Note: the PDK is modified. The flow below ran on IHP SG13G2 with a modified .lib file, in which the cells' delays, pin capacitances and power were randomly rescaled. The results are therefore not those of the original IHP SG13G2. The other PDK files (.lef, .gds, wire RC) are unchanged.

## src/rtl/sm83_bus_seq.sv

```systemverilog
// rtl/sm83_bus_seq.sv - M-cycle bus sequencer: priority arbitration, wait states, timeout
// A free-running T-cycle counter frames M-cycles; memory stalls stretch the last T-cycle.
module sm83_bus_seq #(
  parameter int ADDR_W   = 16,
  parameter int DATA_W   = 8,
  parameter int T_PER_M  = 4,
  parameter int WAIT_MAX = 15,
  parameter int N_REQ    = 2
) (
  input  logic                     clk,
  input  logic                     rst_n,
  input  logic [N_REQ-1:0]         req_valid,
  input  logic [N_REQ-1:0]         req_we,
  input  logic [N_REQ*ADDR_W-1:0]  req_addr,
  input  logic [N_REQ*DATA_W-1:0]  req_wdata,
  output logic [N_REQ-1:0]         req_ready,
  output logic [N_REQ-1:0]         rsp_valid,
  output logic [DATA_W-1:0]        rsp_rdata,
  output logic                     rsp_err,
  output logic [ADDR_W-1:0]        mem_addr,
  output logic [DATA_W-1:0]        mem_wdata,
  output logic                     mem_ren,
  output logic                     mem_wen,
  input  logic [DATA_W-1:0]        mem_rdata,
  input  logic                     mem_ready,
  output logic                     m_tick
);

  localparam int T_CNT_W = $clog2(T_PER_M);
  localparam int WC_W    = $clog2(WAIT_MAX + 1);
  localparam int GNT_W   = (N_REQ > 1) ? $clog2(N_REQ) : 1;
  localparam logic [T_CNT_W-1:0] T_LAST = T_CNT_W'(T_PER_M - 1);
  localparam logic [WC_W-1:0]    WC_MAX = WC_W'(WAIT_MAX);

  typedef enum logic [1:0] {ST_IDLE, ST_ACCESS, ST_WAIT} state_e;

  state_e              state_q, state_d;
  logic [T_CNT_W-1:0]  t_cnt_q, t_cnt_d;
  logic [WC_W-1:0]     wait_cnt_q, wait_cnt_d;
  logic [ADDR_W-1:0]   addr_q, addr_d;
  logic [DATA_W-1:0]   wdata_q, wdata_d;
  logic                we_q, we_d;
  logic [GNT_W-1:0]    gnt_q, gnt_d;
  logic [N_REQ-1:0]    rsp_valid_q, rsp_valid_d;
  logic [DATA_W-1:0]   rsp_rdata_q, rsp_rdata_d;
  logic                rsp_err_q, rsp_err_d;

  logic [GNT_W-1:0]    win;
  logic [ADDR_W-1:0]   sel_addr;
  logic [DATA_W-1:0]   sel_wdata;
  logic                sel_we;
  logic                busy, last_t, stall, sample, grant_en;

  always_comb begin
    win       = '0;
    sel_addr  = '0;
    sel_wdata = '0;
    sel_we    = 1'b0;
    // Later (higher) indices overwrite earlier ones, giving fixed priority to the top index.
    for (int i = 0; i < N_REQ; i++) begin
      if (req_valid[i]) begin
        win       = GNT_W'(i);
        sel_addr  = req_addr[i*ADDR_W +: ADDR_W];
        sel_wdata = req_wdata[i*DATA_W +: DATA_W];
        sel_we    = req_we[i];
      end
    end
  end

  always_comb begin
    state_d     = state_q;
    wait_cnt_d  = wait_cnt_q;
    addr_d      = addr_q;
    wdata_d     = wdata_q;
    we_d        = we_q;
    gnt_d       = gnt_q;
    rsp_valid_d = '0;
    rsp_rdata_d = rsp_rdata_q;
    rsp_err_d   = rsp_err_q;
    req_ready   = '0;

    busy     = (state_q != ST_IDLE);
    last_t   = (t_cnt_q == T_LAST);
    stall    = busy && !mem_ready && (wait_cnt_q < WC_MAX);
    sample   = (state_q == ST_WAIT) || ((state_q == ST_ACCESS) && last_t);
    grant_en = rst_n && !busy && (t_cnt_q == '0) && (|req_valid);

    t_cnt_d = last_t ? (stall ? t_cnt_q : '0) : t_cnt_q + T_CNT_W'(1);
    m_tick  = last_t && !stall;

    if (grant_en) begin
      req_ready[win] = 1'b1;
      addr_d         = sel_addr;
      wdata_d        = sel_wdata;
      we_d           = sel_we;
      gnt_d          = win;
      wait_cnt_d     = '0;
      state_d        = ST_ACCESS;
    end

    if (sample) begin
      if (mem_ready || (wait_cnt_q == WC_MAX)) begin
        state_d            = ST_IDLE;
        rsp_valid_d[gnt_q] = 1'b1;
        rsp_err_d          = !mem_ready;
        rsp_rdata_d        = !mem_ready ? '1 : (we_q ? '0 : mem_rdata);
      end else begin
        state_d    = ST_WAIT;
        wait_cnt_d = wait_cnt_q + WC_W'(1);
      end
    end
  end

  always_ff @(posedge clk or negedge rst_n) begin
    if (!rst_n) begin
      state_q     <= ST_IDLE;
      t_cnt_q     <= '0;
      wait_cnt_q  <= '0;
      addr_q      <= '0;
      wdata_q     <= '0;
      we_q        <= 1'b0;
      gnt_q       <= '0;
      rsp_valid_q <= '0;
      rsp_rdata_q <= '0;
      rsp_err_q   <= 1'b0;
    end else begin
      state_q     <= state_d;
      t_cnt_q     <= t_cnt_d;
      wait_cnt_q  <= wait_cnt_d;
      addr_q      <= addr_d;
      wdata_q     <= wdata_d;
      we_q        <= we_d;
      gnt_q       <= gnt_d;
      rsp_valid_q <= rsp_valid_d;
      rsp_rdata_q <= rsp_rdata_d;
      rsp_err_q   <= rsp_err_d;
    end
  end

  assign mem_addr  = addr_q;
  assign mem_wdata = wdata_q;
  assign mem_ren   = busy && !we_q;
  assign mem_wen   = busy && we_q;
  assign rsp_valid = rsp_valid_q;
  assign rsp_rdata = rsp_rdata_q;
  assign rsp_err   = rsp_err_q;

endmodule

```

## config.mk

```make
export PLATFORM = ihp-sg13g2
export DESIGN_NAME = sm83_bus_seq
export DESIGN_NICKNAME = d
export VERILOG_FILES = /design/src/rtl/sm83_bus_seq.sv
export SDC_FILE = /design/constraint.sdc
export NUM_CORES = 1
export LEC_CHECK = 0
export BUFFER_PORTS_ARGS = -buffer_cell sg13g2_buf_2
export CORE_MARGIN = 17
export CORE_UTILIZATION = 44
export CTS_BUF_LIST = sg13g2_buf_16
export DETAILED_ROUTE_END_ITERATION = 10
export LIB_FILES = /design/modified/sg13g2_stdcell_typ_1p20V_25C.lib
export PLACE_DENSITY = 0.72
export REMOVE_ABC_BUFFERS = 1
export SLEW_MARGIN = 20
export SYNTH_ARGS = -nofsm -noshare
export SYNTH_HDL_FRONTEND = slang
export SYNTH_SLANG_ARGS = --single-unit
```

## constraint.sdc

```tcl
create_clock -name clk -period 2.9 [get_ports clk]
set_input_delay 0 -clock clk [delete_from_list [all_inputs] [get_ports clk]]
set_output_delay 0 -clock clk [all_outputs]
set_load 0.03 [all_outputs]
```

## ihp-sg13g2_excerpts/config.mk

```make
# Excerpt of ihp-sg13g2/config.mk
# A value set with ?= is a default, which the design's own settings replace.
export DONT_USE_CELLS += \
sg13g2_lgcp_1 \
sg13g2_sighold \
sg13g2_slgcp_1 \
sg13g2_dfrbp_2
export IO_PLACER_V ?= Metal2
export IO_PLACER_H ?= Metal3
export MIN_ROUTING_LAYER    ?= Metal2
export MAX_ROUTING_LAYER    ?= Metal5
```

## ihp-sg13g2_excerpts/tech.lef

```lef
# Excerpt of ihp-sg13g2/lef/sg13g2_tech.lef
LAYER Metal1
  TYPE ROUTING ;
  DIRECTION HORIZONTAL ;
  PITCH 0.42 ;
  WIDTH 0.16 ;
END Metal1
LAYER Metal2
  TYPE ROUTING ;
  DIRECTION VERTICAL ;
  PITCH 0.48 ;
  WIDTH 0.20 ;
END Metal2
LAYER Metal3
  TYPE ROUTING ;
  DIRECTION HORIZONTAL ;
  PITCH 0.42 ;
  WIDTH 0.20 ;
END Metal3
LAYER Metal4
  TYPE ROUTING ;
  DIRECTION VERTICAL ;
  PITCH 0.48 ;
  WIDTH 0.20 ;
END Metal4
LAYER Metal5
  TYPE ROUTING ;
  DIRECTION HORIZONTAL ;
  PITCH 0.42 ;
  WIDTH 0.20 ;
END Metal5
# Excerpt of ihp-sg13g2/lef/sg13g2_stdcell.lef
SITE CoreSite
  CLASS CORE ;
  SIZE 0.48 BY 3.78 ;
END CoreSite
```

## ihp-sg13g2_excerpts/setRC.tcl

```tcl
# Excerpt of ihp-sg13g2/setRC.tcl
# kohm/um and pF/um, for estimates until the routed wires are extracted.
set_layer_rc -layer Metal2 -resistance 2.53519E-03 -capacitance 1.69121E-04
set_layer_rc -layer Metal3 -resistance 1.54329E-03 -capacitance 1.82832E-04
set_layer_rc -layer Metal4 -resistance 6.31424E-04 -capacitance 1.66454E-04
set_layer_rc -layer Metal5 -resistance 6.84051E-04 -capacitance 8.57431E-05
set_wire_rc -signal -resistance 2.07259E-03 -capacitance 1.73072E-04
set_wire_rc -clock -resistance 2.48603E-03 -capacitance 1.44812E-04
```

## ihp-sg13g2_excerpts/modified/cells.lib

```liberty
/* modified .lib (not the original values) */
/* Excerpt of the modified library that the flow read. Cells: for some kinds of gate, the type with
   the most total area after synthesis of the first run. Some cells of the worst setup path after
   layout of the first run are included. Some of that path's arcs have their delay table, with only
   the index points near the path's slews and loads. The other tables are samples, cut to their
   first index points. Other cells, attributes and tables are omitted. */
/* /design/modified/sg13g2_stdcell_typ_1p20V_25C.lib (modified) */
library (sg13g2_stdcell_typ_1p20V_25C) {
  delay_model : table_lookup;
  capacitive_load_unit (1,pf);
  leakage_power_unit : "1pW";
  time_unit : "1ns";
  voltage_unit : "1V";
  nom_voltage : 1.2;
  power_lut_template (POWER_7x7ds1) {
    variable_1 : input_transition_time;
    variable_2 : total_output_net_capacitance;
  }
  lu_table_template (TIMING_DELAY_7x7ds1) {
    variable_1 : input_net_transition;
    variable_2 : total_output_net_capacitance;
  }
  power_lut_template (passive_POWER_7x1ds1) {
    variable_1 : input_transition_time;
  }
  cell (sg13g2_a22oi_1) {
    area : 10.8486;
    cell_leakage_power : 58.3233;
    pin (Y) {
      direction : "output";
      function : "!((A1*A2)+(B1*B2))";
      timing () {
        related_pin : "A1";
        timing_sense : negative_unate;
        timing_type : combinational;
        cell_rise (TIMING_DELAY_7x7ds1) {
          index_1 ("0.0186, 0.0966");
          index_2 ("0.001, 0.0234");
          values ( \
            "0.0686756, 0.235648", \
            "0.104176, 0.277947" \
          );
        }
      }
      internal_power () {
        related_pin : "B2";
        rise_power (POWER_7x7ds1) {
          index_1 ("0.0186, 0.0966, 0.174");
          index_2 ("0.001, 0.0234, 0.039");
          values ( \
            "0.00273246, 0.00299048, 0.00297803", \
            "0.00245284, 0.00275172, 0.00281551", \
            "0.00250818, 0.00273122, 0.00272221" \
          );
        }
      }
    }
    pin (A1) {
      direction : "input";
      capacitance : 0.00294843;
    }
    pin (A2) {
      direction : "input";
      capacitance : 0.00294091;
    }
    pin (B1) {
      direction : "input";
      capacitance : 0.00288598;
    }
    pin (B2) {
      direction : "input";
      capacitance : 0.00286462;
    }
  }
  cell (sg13g2_and4_1) {
    area : 14.5152;
    cell_leakage_power : 116.97;
    pin (X) {
      direction : "output";
      function : "(A*B*C*D)";
      timing () {
        related_pin : "A";
        timing_sense : positive_unate;
        timing_type : combinational;
        cell_rise (TIMING_DELAY_7x7ds1) {
          index_1 ("0.0186, 0.0966");
          index_2 ("0.001, 0.0234, 0.039");
          values ( \
            "0.160434, 0.277276, 0.341527", \
            "0.202843, 0.320652, 0.384789" \
          );
        }
      }
    }
    pin (A) {
      direction : "input";
      capacitance : 0.00239347;
    }
    pin (B) {
      direction : "input";
      capacitance : 0.00252075;
    }
    pin (C) {
      direction : "input";
      capacitance : 0.0025161;
    }
    pin (D) {
      direction : "input";
      capacitance : 0.00252414;
    }
  }
  cell (sg13g2_buf_1) {
    area : 7.2576;
    cell_leakage_power : 65.087;
    pin (X) {
      direction : "output";
      function : "A";
      timing () {
        related_pin : "A";
        timing_sense : positive_unate;
        timing_type : combinational;
        cell_rise (TIMING_DELAY_7x7ds1) {
          index_1 ("0.0186, 0.0966, 0.174, 0.3294, 0.6408");
          index_2 ("0.001, 0.0234, 0.039");
          values ( \
            "0.057156, 0.132612, 0.182725", \
            "0.0954204, 0.171612, 0.221806", \
            "0.119356, 0.196396, 0.246494", \
            "0.152844, 0.23311, 0.283114", \
            "0.197864, 0.286359, 0.335935" \
          );
        }
      }
    }
    pin (A) {
      direction : "input";
      capacitance : 0.00242183;
    }
  }
  cell (sg13g2_buf_2) {
    area : 9.072;
    pin (X) {
      direction : "output";
      function : "A";
      timing () {
        related_pin : "A";
        timing_sense : positive_unate;
        timing_type : combinational;
        cell_rise (TIMING_DELAY_7x7ds1) {
          index_1 ("0.0186, 0.0966");
          index_2 ("0.001, 0.0468");
          values ( \
            "0.0644785, 0.145132", \
            "0.107535, 0.189431" \
          );
        }
      }
    }
    pin (A) {
      direction : "input";
      capacitance : 0.00280261;
    }
  }
  cell (sg13g2_dfrbpq_1) {
    area : 48.9888;
    cell_leakage_power : 219.522;
    pin (Q) {
      direction : "output";
      function : "IQ";
      timing () {
        related_pin : "CLK";
        timing_sense : non_unate;
        timing_type : rising_edge;
        cell_fall (TIMING_DELAY_7x7ds1) {
          index_1 ("0.0186, 0.0966");
          index_2 ("0.001, 0.0234, 0.039");
          values ( \
            "0.131142, 0.17775, 0.207171", \
            "0.16311, 0.209825, 0.239363" \
          );
        }
      }
    }
    pin (CLK) {
      direction : "input";
      capacitance : 0.0026035;
      internal_power () {
        rise_power (passive_POWER_7x1ds1) {
          index_1 ("0.0186, 0.0966");
          values ( \
            "0.0182272, 0.0175898" \
          );
        }
      }
    }
    pin (D) {
      direction : "input";
      capacitance : 0.00133444;
    }
    pin (RESET_B) {
      direction : "input";
      capacitance : 0.00478146;
    }
    ff (IQ,IQN) {
      clear : "RESET_B'";
      clocked_on : "CLK";
      next_state : "D";
    }
  }
  cell (sg13g2_inv_1) {
    area : 5.4432;
    cell_leakage_power : 38.432;
    pin (Y) {
      direction : "output";
      function : "!(A)";
      timing () {
        related_pin : "A";
        timing_sense : negative_unate;
        timing_type : combinational;
        cell_rise (TIMING_DELAY_7x7ds1) {
          index_1 ("0.0186, 0.0966, 0.174");
          index_2 ("0.001, 0.0234");
          values ( \
            "0.0232381, 0.0959335", \
            "0.0450117, 0.143938", \
            "0.055889, 0.181964" \
          );
        }
      }
    }
    pin (A) {
      direction : "input";
      capacitance : 0.00266673;
    }
  }
  cell (sg13g2_mux2_1) {
    area : 18.144;
    cell_leakage_power : 206.925;
    pin (X) {
      direction : "output";
      function : "(!S*A0)+(S*A1)";
      timing () {
        related_pin : "A0";
        timing_sense : positive_unate;
        timing_type : combinational;
        cell_rise (TIMING_DELAY_7x7ds1) {
          index_1 ("0.0186, 0.0966");
          index_2 ("0.001, 0.0234");
          values ( \
            "0.0855388, 0.162", \
            "0.12399, 0.200812" \
          );
        }
      }
    }
    pin (A0) {
      direction : "input";
      capacitance : 0.00269713;
    }
    pin (A1) {
      direction : "input";
      capacitance : 0.00279807;
    }
    pin (S) {
      direction : "input";
      capacitance : 0.0048988;
    }
  }
  cell (sg13g2_nand2b_1) {
    area : 9.072;
    cell_leakage_power : 109.325;
    pin (Y) {
      direction : "output";
      function : "!(!A_N*B)";
      timing () {
        related_pin : "A_N";
        timing_sense : positive_unate;
        timing_type : combinational;
        cell_rise (TIMING_DELAY_7x7ds1) {
          index_1 ("0.0186, 0.0966");
          index_2 ("0.001, 0.0234");
          values ( \
            "0.0781349, 0.176345", \
            "0.128162, 0.227228" \
          );
        }
      }
    }
    pin (A_N) {
      direction : "input";
      capacitance : 0.00295968;
    }
    pin (B) {
      direction : "input";
      capacitance : 0.00399349;
    }
  }
  cell (sg13g2_nor2_1) {
    area : 7.2576;
    cell_leakage_power : 52.2418;
    pin (Y) {
      direction : "output";
      function : "!(A+B)";
      internal_power () {
        related_pin : "B";
        rise_power (POWER_7x7ds1) {
          index_1 ("0.0186, 0.0966, 0.174");
          index_2 ("0.001, 0.0234");
          values ( \
            "0.00218997, 0.00259958", \
            "0.00210819, 0.00235125", \
            "0.00225926, 0.00232957" \
          );
        }
      }
    }
    pin (A) {
      direction : "input";
      capacitance : 0.00301027;
    }
    pin (B) {
      direction : "input";
      capacitance : 0.00288987;
    }
  }
  cell (sg13g2_nor2b_1) {
    area : 9.072;
    pin (Y) {
      direction : "output";
      function : "!(A+!B_N)";
      timing () {
        related_pin : "B_N";
        timing_sense : positive_unate;
        timing_type : combinational;
        cell_rise (TIMING_DELAY_7x7ds1) {
          index_1 ("0.0966, 0.174");
          index_2 ("0.001, 0.0234");
          values ( \
            "0.139166, 0.31282", \
            "0.167625, 0.341518" \
          );
        }
      }
    }
    pin (A) {
      direction : "input";
      capacitance : 0.00289425;
    }
    pin (B_N) {
      direction : "input";
      capacitance : 0.00224327;
    }
  }
  cell (sg13g2_nor4_2) {
    area : 21.7728;
    pin (Y) {
      direction : "output";
      function : "!(A+B+C+D)";
      timing () {
        related_pin : "C";
        timing_sense : negative_unate;
        timing_type : combinational;
        cell_rise (TIMING_DELAY_7x7ds1) {
          index_1 ("0.0966, 0.174, 0.3294");
          index_2 ("0.001, 0.0468");
          values ( \
            "0.152018, 0.51827", \
            "0.173026, 0.55033", \
            "0.203157, 0.615293" \
          );
        }
      }
    }
    pin (A) {
      direction : "input";
      capacitance : 0.00570129;
    }
    pin (B) {
      direction : "input";
      capacitance : 0.00565999;
    }
    pin (C) {
      direction : "input";
      capacitance : 0.00561534;
    }
    pin (D) {
      direction : "input";
      capacitance : 0.00547863;
    }
  }
  cell (sg13g2_o21ai_1) {
    area : 9.072;
    cell_leakage_power : 51.9224;
    pin (Y) {
      direction : "output";
      function : "!((A1+A2)*B1)";
      timing () {
        related_pin : "A1";
        timing_sense : negative_unate;
        timing_type : combinational;
        cell_rise (TIMING_DELAY_7x7ds1) {
          index_1 ("0.0186, 0.0966, 0.174");
          index_2 ("0.001, 0.0234");
          values ( \
            "0.0715204, 0.239281", \
            "0.102023, 0.273954", \
            "0.121856, 0.303629" \
          );
        }
      }
    }
    pin (A1) {
      direction : "input";
      capacitance : 0.00387728;
    }
    pin (A2) {
      direction : "input";
      capacitance : 0.00384169;
    }
    pin (B1) {
      direction : "input";
      capacitance : 0.00369107;
    }
  }
  cell (sg13g2_or2_1) {
    area : 9.072;
    cell_leakage_power : 62.0433;
    pin (X) {
      direction : "output";
      function : "(A+B)";
      timing () {
        related_pin : "A";
        timing_sense : positive_unate;
        timing_type : combinational;
        cell_fall (TIMING_DELAY_7x7ds1) {
          index_1 ("0.0186, 0.0966, 0.174");
          index_2 ("0.001, 0.0234, 0.039");
          values ( \
            "0.128892, 0.218753, 0.268832", \
            "0.169702, 0.260706, 0.310829", \
            "0.198207, 0.29155, 0.342058" \
          );
        }
      }
    }
    pin (A) {
      direction : "input";
      capacitance : 0.00274031;
    }
    pin (B) {
      direction : "input";
      capacitance : 0.0025498;
    }
  }
}
```

The following results are with the modified .lib, not the original.
Word level (Yosys, flattened, before mapping)
Cells that the tools add are included.
Widths: inputs -> output; s select.
Word-level totals
  input bits: 63
  register bits: 45
Operators by class
  eq/ne operators: 5
  $add $sub $neg: 2
  reductions and logical operators: 22
  $lt $le $gt $ge: 5
  muxes and demuxes: 24
Operators with widths (count)
  $mux 16: 2
  $mux 8: 4
  $mux 2: 8
  $mux 4: 3
  $logic_and 1x1->1: 11
  $mux 1: 5
  $add 4x1->4 const B: 1
  $eq 2x2->1 const B: 2
  $eq 4x4->1 const B: 1
  $logic_not 1->1: 4
  $lt 1x2->1 const B: 2
  $lt 4x4->1 const B: 1
  $reduce_bool 2->1: 2
  $add 2x1->2 const B: 1
  $demux 1 s1: 2
  $eq 2x1->1 const B: 1
  $ge 1x1->1 const B: 2
  $logic_not 2->1: 1
  $logic_or 1x1->1: 2
  $ne 2x2->1 const B: 1
  $reduce_and 2->1: 1
  $reduce_or 2->1: 1

Logic depth before layout (Yosys ltp)
Gate-level depths: netlist of the first run.
  word-level depth: 8
  mapped depth: 6

Worst setup path before layout of the first run
OpenSTA, ideal clock, no wires.
  path kind: flip-flop to output port
  start point: register state_q[1]
  end point: output port req_ready[0]
  slack: 1.589 ns
  required time: 2.900 ns
  cell stages (with the launch flop): 6
  arrival: 1.311 ns
  cell sequence: dfrbpq_1 or2_1 nor4_2 buf_2 buf_2 nor2b_1
On the way
  cells in the longest elaborated chain, start to end: 6
RTL lines
  start: declaration: line 37  | state_e state_q, state_d;
  start signal: assignment: line 127  | state_q <= state_d;
  $reduce_bool 2->1: line 82  | busy = (state_q != ST_IDLE);
  $logic_not 1->1: line 86  | grant_en = rst_n && !busy && (t_cnt_q == '0) && (|req_valid);
  $logic_and 1x1->1 (3 in a row): line 86
  $mux 2: line 91  | if (grant_en) begin
  end: declaration: line 16  | output logic [N_REQ-1:0] req_ready,
No other way between the ends.

Worst setup path after layout of the first run
Ends and elaborated chain as after synthesis.

Use of the excerpt's cells after synthesis of the first run
Instances and area
  dfrbpq_1: count 45, area 2204.5 sq um
  a22oi_1: count 33, area 358.0 sq um
  nor2_1: count 31, area 225.0 sq um
  nand2b_1: count 12, area 108.9 sq um
  buf_1: count 10, area 72.6 sq um
  inv_1: count 13, area 70.8 sq um
  o21ai_1: count 6, area 54.4 sq um
  buf_2: count 5, area 45.4 sq um
  nor2b_1: count 5, area 45.4 sq um
  and4_1: count 2, area 29.0 sq um
  or2_1: count 3, area 27.2 sq um
  nor4_2: count 1, area 21.8 sq um
  mux2_1: count 1, area 18.1 sq um
  types not in the excerpt (7): count 43, area 393.7 sq um
  total: count 210, area 3674.7 sq um

Slew, load and delay along the final worst setup path of the first run
Extracted parasitics: loads include the wires, and delays are computed at the effective capacitance, not at the whole load.
Start of the path
  path kind: flip-flop to output port
  launch clock arrival: 0.1877 ns
Arcs
  dfrbpq_1: pins CLK to Q, edges rise to fall, wire delay to the input 0.0000 ns, input slew 0.0251 ns, output load 0.0303 pF, cell delay 0.1934 ns
  or2_1: pins A to X, edges fall to fall, wire delay to the input 0.0001 ns, input slew 0.0836 ns, output load 0.0263 pF, cell delay 0.2629 ns
  nor4_2: pins C to Y, edges fall to rise, wire delay to the input 0.0003 ns, input slew 0.1302 ns, output load 0.0168 pF, cell delay 0.2892 ns
  buf_1: pins A to X, edges rise to rise, wire delay to the input 0.0002 ns, input slew 0.2643 ns, output load 0.0262 pF, cell delay 0.2266 ns
  buf_1: pins A to X, edges rise to rise, wire delay to the input 0.0001 ns, input slew 0.1313 ns, output load 0.0228 pF, cell delay 0.1807 ns
  nor2b_1: pins B_N to Y, edges rise to rise, wire delay to the input 0.0002 ns, input slew 0.1155 ns, output load 0.0034 pF, cell delay 0.1649 ns
  buf_2: pins A to X, edges rise to rise, wire delay to the input 0.0000 ns, input slew 0.0876 ns, output load 0.0346 pF, cell delay 0.1621 ns
At the end point
  arrival: 1.6691 ns
  required time: 2.9000 ns
  slack: 1.2309 ns

The following results are with the modified .lib, not the original.
==> reports/qor.txt, run 1 <==
Tap Cells - 0
post-route ant nets - 0
drt initial violations - 104
Max IR drop VDD - 0.005230 V
mapped cell area - 3676 µm²
synthesis-stage register bit count - 45
Flop pwr share - 60.4%
clock tree from TritonCTS - done
Final setup viols - 0
# hold bufs at CTS - 0
clock network power share - 17.2%
share of cells above drive strength 1 - 33.43%
Initial Util - 46.61%
Wirelength per Cell - 25.51 µm
root buffer cell - buf_16
WP data required - 2.90 ns
P_sw - 792.8 µW
IO Port Bufs - 102
Multi-input gate area - 1283 µm²
H-tree depth - 3
GR Util All Layers - 7.536%
core area - 7887 µm²
Area Growth Syn to Fin - 38.65%
max-fanout violation count - 0
crit path max-delay cell type - nor4_2
Ys Warns - 1
Vias per Instance - 5.591
simple-gate share of the synthesized area - 15.65%
grt total ovfl - 0
mux cell area share after synthesis - 0.4938%
PwrDens - 699.7 nW/µm²
Ports - 103
Max Slew Vio Count - 0
hold path cells - 3
Fill cells - 410
diodes inserted - 0
Die X - 125.4 µm
worst hold path class - input pin to register
register area share after synthesis - 59.99%
Worst Setup End Kind - output pin
status - finished, final reports clean
die footprint - 15730 µm²
CTS resizes - 0
CP Cell Sequence - or2_1 -> nor4_2 -> buf_1 -> buf_1 -> nor2b_1 -> buf_2
Hold Path Sink - rsp_rdata[3]
TritonCTS Buffers - 9
DRC - 0
RSZ-0062 raised after global routing - false
Compound-Gate Fraction of Synth Area - 18.73%
GR peak layer - Metal2
largest family of logic cells by synthesized area - compound AO/OA/AOI/OAI gates
final setup TNS - 0 ns
grt Metal2 use - 22.03%
Critical Path Start Type - register
Metal3 usage - 9.710%
crit path DAT - 1.67 ns
Min-Delay Startpoint - mem_rdata[3]
DP HPWL - 6980 µm
routed wire length - 8545 µm
Sw Share - 22.23%
crit path kind - register to output pin
die height - 125.4 µm
Most common cell on crit path - buf_1
FMAX - 0.5991 GHz
relative slew slack - 84.20%
worst-path fanout max - 7
Final Core Density - 64.62%
Syn Inst Count - 210
Post-CTS Setup Inserts - 0
skew final - 0.002302 ns
final count of hold timing violations - 0
vias in the first global route - 1900
DR pass1 iterations - 4
max cap viols - 0
Clock Latency Late Sink - 0.19 ns
hold_ws - 0.02176 ns
CTS max path bufs - 2
FF-to-FF setup slack - 1.24 ns
global-route wire length before repair - 12960 µm
Yosys cell types - 20
pin count of the biggest net entering global routing - 9
mean post-synth cell area - 17.50 µm²
FF-to-FF path depth - 7
combinational power share - 22.4%
total number of vias - 1873
xor and xnor area share after synthesis - 0%
final net count - 397
fin crit share - 57.56%
Overall Power - 3566 µW
largest area contributor in the netlist - dfrbpq_1
FF+latch area - 2205 µm²
Non-Filler Instances - 335
worst-margin pin slew - 0.3960 ns
clk sinks - 45
CP max stage delay - 0.29 ns
largest cells by area after synthesis - dfrbpq_1 (60%), a22oi_1 (9.7%), a21oi_1 (7.2%)
GPL Wtd Cong - 0.5297
Internal - 2773 µW
row cnt - 23
initial antenna violation count - 0
reg2reg start - state_q[1]
Yosys top cell area share - 59.99%
dpl cells - 323
Metal4 usage - 0%
CTS clock-pin slew for the worst setup and hold paths - 0.03 ns
leakage - 0.1127 µW
RR Endpoint - mem_wdata[5]
Tmin final - 1.669 ns
## routing by layer
layer   up-vias  routed length (µm)  share of wire, %
Metal1     1019                   -                 -
Metal2      829                5419                63
Metal3       25                3037                36
Metal4        0                  88               1.0
Metal5        -                   0                 0
## final cells by class
cell class | instances | share of cell area (%)
clock buffers | 9 | 8.010
clock inverters | 3 | 0.3204
inverters | 13 | 1.388
multi-input cells | 137 | 25.17
flip-flops and latches | 45 | 43.25
repair buffers | 128 | 21.86
## synth_stat cells (all sizes together)
library cell	instances
a21o	1
a21oi	29
a22oi	33
and2	3
and4	2
buf	15
dfrbpq	45
inv	13
mux2	1
nand2	3
nand2b	12
nand3	2
nand4	3
nor2	31
nor2b	5
nor3	2
nor4	1
o21ai	6
or2	3
## placed cells by master, fill, tap and decap left out, drive strengths merged, types with 3 or more instances in the layout
cell type,Yosys,layout
buf,15,137
dfrbpq,45,45
a22oi,33,33
nor2,31,31
a21oi,29,29
inv,13,16
nand2b,12,12
o21ai,6,6
nor2b,5,5
or2,3,3
nand4,3,3
nand2,3,3
and2,3,3
## power by group through the flow
stage	clock, µW	combinational [µW]	sequential [µW]
after floorplan	0	280	2370
after global routing	644	869	2180
after detailed placement	0	804	2170
after global placement	0	790	2160
final	612	798	2160
after CTS	623	808	2160
## through the flow
stage / cell area [µm²] / setup slack [ns]
after global routing: 5097 / 1.072
after CTS: 5097 / 1.221
after global placement: 4672 / 1.404
final: 5097 / 1.231
after detailed placement: 4672 / 1.265
after floorplan: 3558 / 0.1689
## worst max-delay path by stage
| stage | end | cells past startpoint | from |
|---|---|---|---|
| after detailed placement | mem_wdata[5] | 7 | state_q[1] |
| after global routing | mem_wdata[5] | 7 | state_q[1] |
| after floorplan | gnt_q | 4 | state_q[1] |
| final | req_ready[0] | 6 | state_q[1] |
| after global placement | mem_addr[12] | 7 | state_q[1] |
| after CTS | req_ready[0] | 6 | state_q[1] |
## kinds of logic after synthesis
logic type | after synthesis
flip-flops | 45
multiplexers | 1
buffers and inverters | 28
AND/OR/NAND/NOR | 67
AO/OA/AOI/OAI | 69
## critical path: cells and delay by family (launching register included)
family / cells / cell delay, ns
buffers and inverters: 3 / 0.57
flip-flops: 1 / 0.19
AND/OR/NAND/NOR: 3 / 0.71
## state kept, by name, indices dropped and copies added, names as in the netlist
name,flops
rsp_valid,2
gnt_q,1
mem_wdata,8
t_cnt_q,2
mem_addr,16
wait_cnt_q,4
rsp_rdata,8
rsp_err,1
state_q,2
we_q,1
Note: power is estimated with default switching activity, not from simulation.
==> inputs of run 2 (changes only) <==
CORE_UTILIZATION = 43   (was 44)
PLACE_DENSITY = 0.73   (was 0.72)
clock period = 1.5 ns   (was 2.9 ns; I/O delays follow)
The following results are with the modified .lib, not the original.
==> run 2 against run 1 <==
Combinational power is 97% higher. Critical endpoint is now req_ready[1]. Critical path depth stayed put. Sequential cell count stayed put.
==> reports/qor.txt, run 2 (synthesis results as in run 1) <==
Area after DPL - 4719 µm² (+1.0%)
final net count - 404 (+1.8%)
share of cells above drive strength 1 - 35.09% (+1.7 points)
Metal3 wire len - 3214 µm (+5.8%)
routed wl Metal4 - 232 µm (+160%)
pin count of the biggest net entering global routing - 9 (unchanged)
Critical Path Start Type - register
Multi-input gate area - 1286 µm² (+0.28%)
CP Cell Sequence - or2_1 -> nor4_2 -> buf_2 -> buf_2 -> and2_1 -> buf_2
Wirelength per Cell - 24.79 µm (-2.8%)
routed wire length - 8477 µm (-0.80%)
DP HPWL - 6900 µm (-1.2%)
diodes inserted - 0 (unchanged)
Tap Cells - 0 (unchanged)
crit path max-delay cell type - or2_1
H-tree depth - 3 (unchanged)
Area Growth Syn to Fin - 40.87%
Ports - 103 (unchanged)
crit path kind - register to output pin
core area - 8012 µm² (+1.6%)
drt initial violations - 106 (+1.9%)
Initial Util - 45.88% (-0.73 points)
Worst Setup End Kind - output pin
commonest non-fill, non-tap cells in the layout - buf_2 (108), dfrbpq_1 (45), a22oi_1 (33), nor2_1 (31), a21oi_1 (29)
leakage - 0.1151 µW (+2.1%)
Die X - 126.5 µm (+0.85%)
Fill cells - 413 (+0.73%)
root buffer cell - buf_16
CP max stage delay - 0.20 ns (-0.09 ns)
max-fanout violation count - 0 (unchanged)
clk sinks - 45 (unchanged)
grt total ovfl - 0 (unchanged)
# hold bufs at CTS - 0 (unchanged)
crit path DAT - 1.38 ns (-0.29 ns)
most common cell after layout, fill and taps aside - buf_2
WP data required - 1.50 ns (-1.40 ns)
GR Util All Layers - 7.460% (-0.077 points)
RSZ-0062 raised after global routing - false
status - finished, final reports clean
clock tree from TritonCTS - done
post-route ant nets - 0 (unchanged)
Non-Filler Cell Area, Final - 5178 µm² (+1.6%)
initial antenna violation count - 0 (unchanged)
worst-path fanout max - 7 (unchanged)
Max IR drop VDD - 0.01096 V (+110%)
max FFs per register - 16 (unchanged)
skew final - 0.004772 ns (+0.002470 ns)
worst-margin pin slew - 0.4708 ns (+0.07476 ns)
post-route setup slack - 0.1215 ns (-1.109 ns)
FF+latch area - 2205 µm² (unchanged)
fin crit share - 91.90%
die height - 126.5 µm (+0.85%)
CTS max path bufs - 2 (unchanged)
IO Port Bufs - 102 (unchanged)
Vias per Instance - 5.626 (+0.62%)
DRC - 0 (unchanged)
WL Metal2 - 5030 µm (-7.2%)
DR pass1 iterations - 4 (unchanged)
final count of hold timing violations - 0 (unchanged)
total number of vias - 1924 (+2.7%)
Clock Latency Late Sink - 0.19 ns (about the same)
max cap viols - 0 (unchanged)
CTS clock-pin slew for the worst setup and hold paths - 0.03 ns (about the same)
Setup Slack @ Placement - 0.09957 ns (-1.165 ns)
global-route wire length before repair - 12980 µm (+0.16%)
Max Slew Vio Count - 0 (unchanged)
FMAX - 0.7254 GHz
die footprint - 15990 µm² (+1.7%)
Final setup viols - 0 (unchanged)
vias in the first global route - 1987 (+4.6%)
Tmin final - 1.378 ns
GPL Wtd Cong - 0.5094 (-3.8%)
PwrDens - 1338 nW/µm² (+91%)
worst hold path class - input pin to register
TritonCTS Buffers - 9 (unchanged)
row cnt - 23 (unchanged)
relative slew slack - 81.22% (-3.0 points)
Most common cell on crit path - buf_2
run 2: cell count changes in the layout (fill, tap and decap cells not counted):
cell / before / now
buf_8: 0 / 1
buf_2: 102 / 108
nor2b_1: 5 / 4
nor2b_2: 0 / 1
run 2: what timing repair did:
| action | in CTS | in global routing |
|---|---|---|
| setup buffers | 3 | 0 |
| setup endpoints to repair | 1 | 16 |
| endpoints found under the hold margin | 0 | 0 |
| pin swaps | 2 | 1 |
| resized for setup | 0 | 5 |
run 2: cell type report:
cell class / instances / share of cell area (%)
Multi-Input combinational cell: 137 / 24.84
Inverter: 13 / 1.367
Clock buffer: 9 / 7.884
Clock inverter: 3 / 0.3153
Sequential cell: 45 / 42.57
Timing Repair Buffer: 135 / 23.02
run 2: critical path: cells and delay by family (launching register included):
kind                   cells  cell delay [ns]
flip-flops                 1             0.19
AND/OR/NAND/NOR            3             0.56
buffers and inverters      3             0.43
run 2: final timing paths:
path,depth (start not counted),startpoint,to,slack [ns]
max,6,state_q[1],req_ready[1],0.12
min,3,mem_rdata[4],rsp_rdata[4],0.02
max reg2reg,7,state_q[1],mem_wdata[0],0.19
min reg2reg,1,gnt_q,rsp_valid[0],0.22
max in group asynchronous,3,rst_n,mem_wdata[4],0.88
min in group asynchronous,1,rst_n,mem_addr[7],0.03
run 2: per-layer routing:
metal	up-vias	global-route usage (%)	part of all wire, %
Metal2	841	21.12	59
Metal5	-	0	0
Metal3	47	10.07	38
Metal1	1036	-	-
Metal4	0	0	2.7
run 2: metrics by stage:
stage                     TNS [ns]  hold slack (ns)  std cells  total power [µW]  utilization [%]
after floorplan             -27.97          0.08246        195              5122                -
after global routing             0          0.01778        342              7173            64.63
after detailed placement         0           0.2156        327              5756            58.90
final                            0          0.02370        342              6927            64.63
after global placement           0           0.2099        327              5721            58.90
after CTS                        0          0.01166        342              6953            64.49
run 2: power breakdown:
part / internal [µW] / switching, µW
registers: 3950 / 216
clock network: 825 / 361
logic: 614 / 959
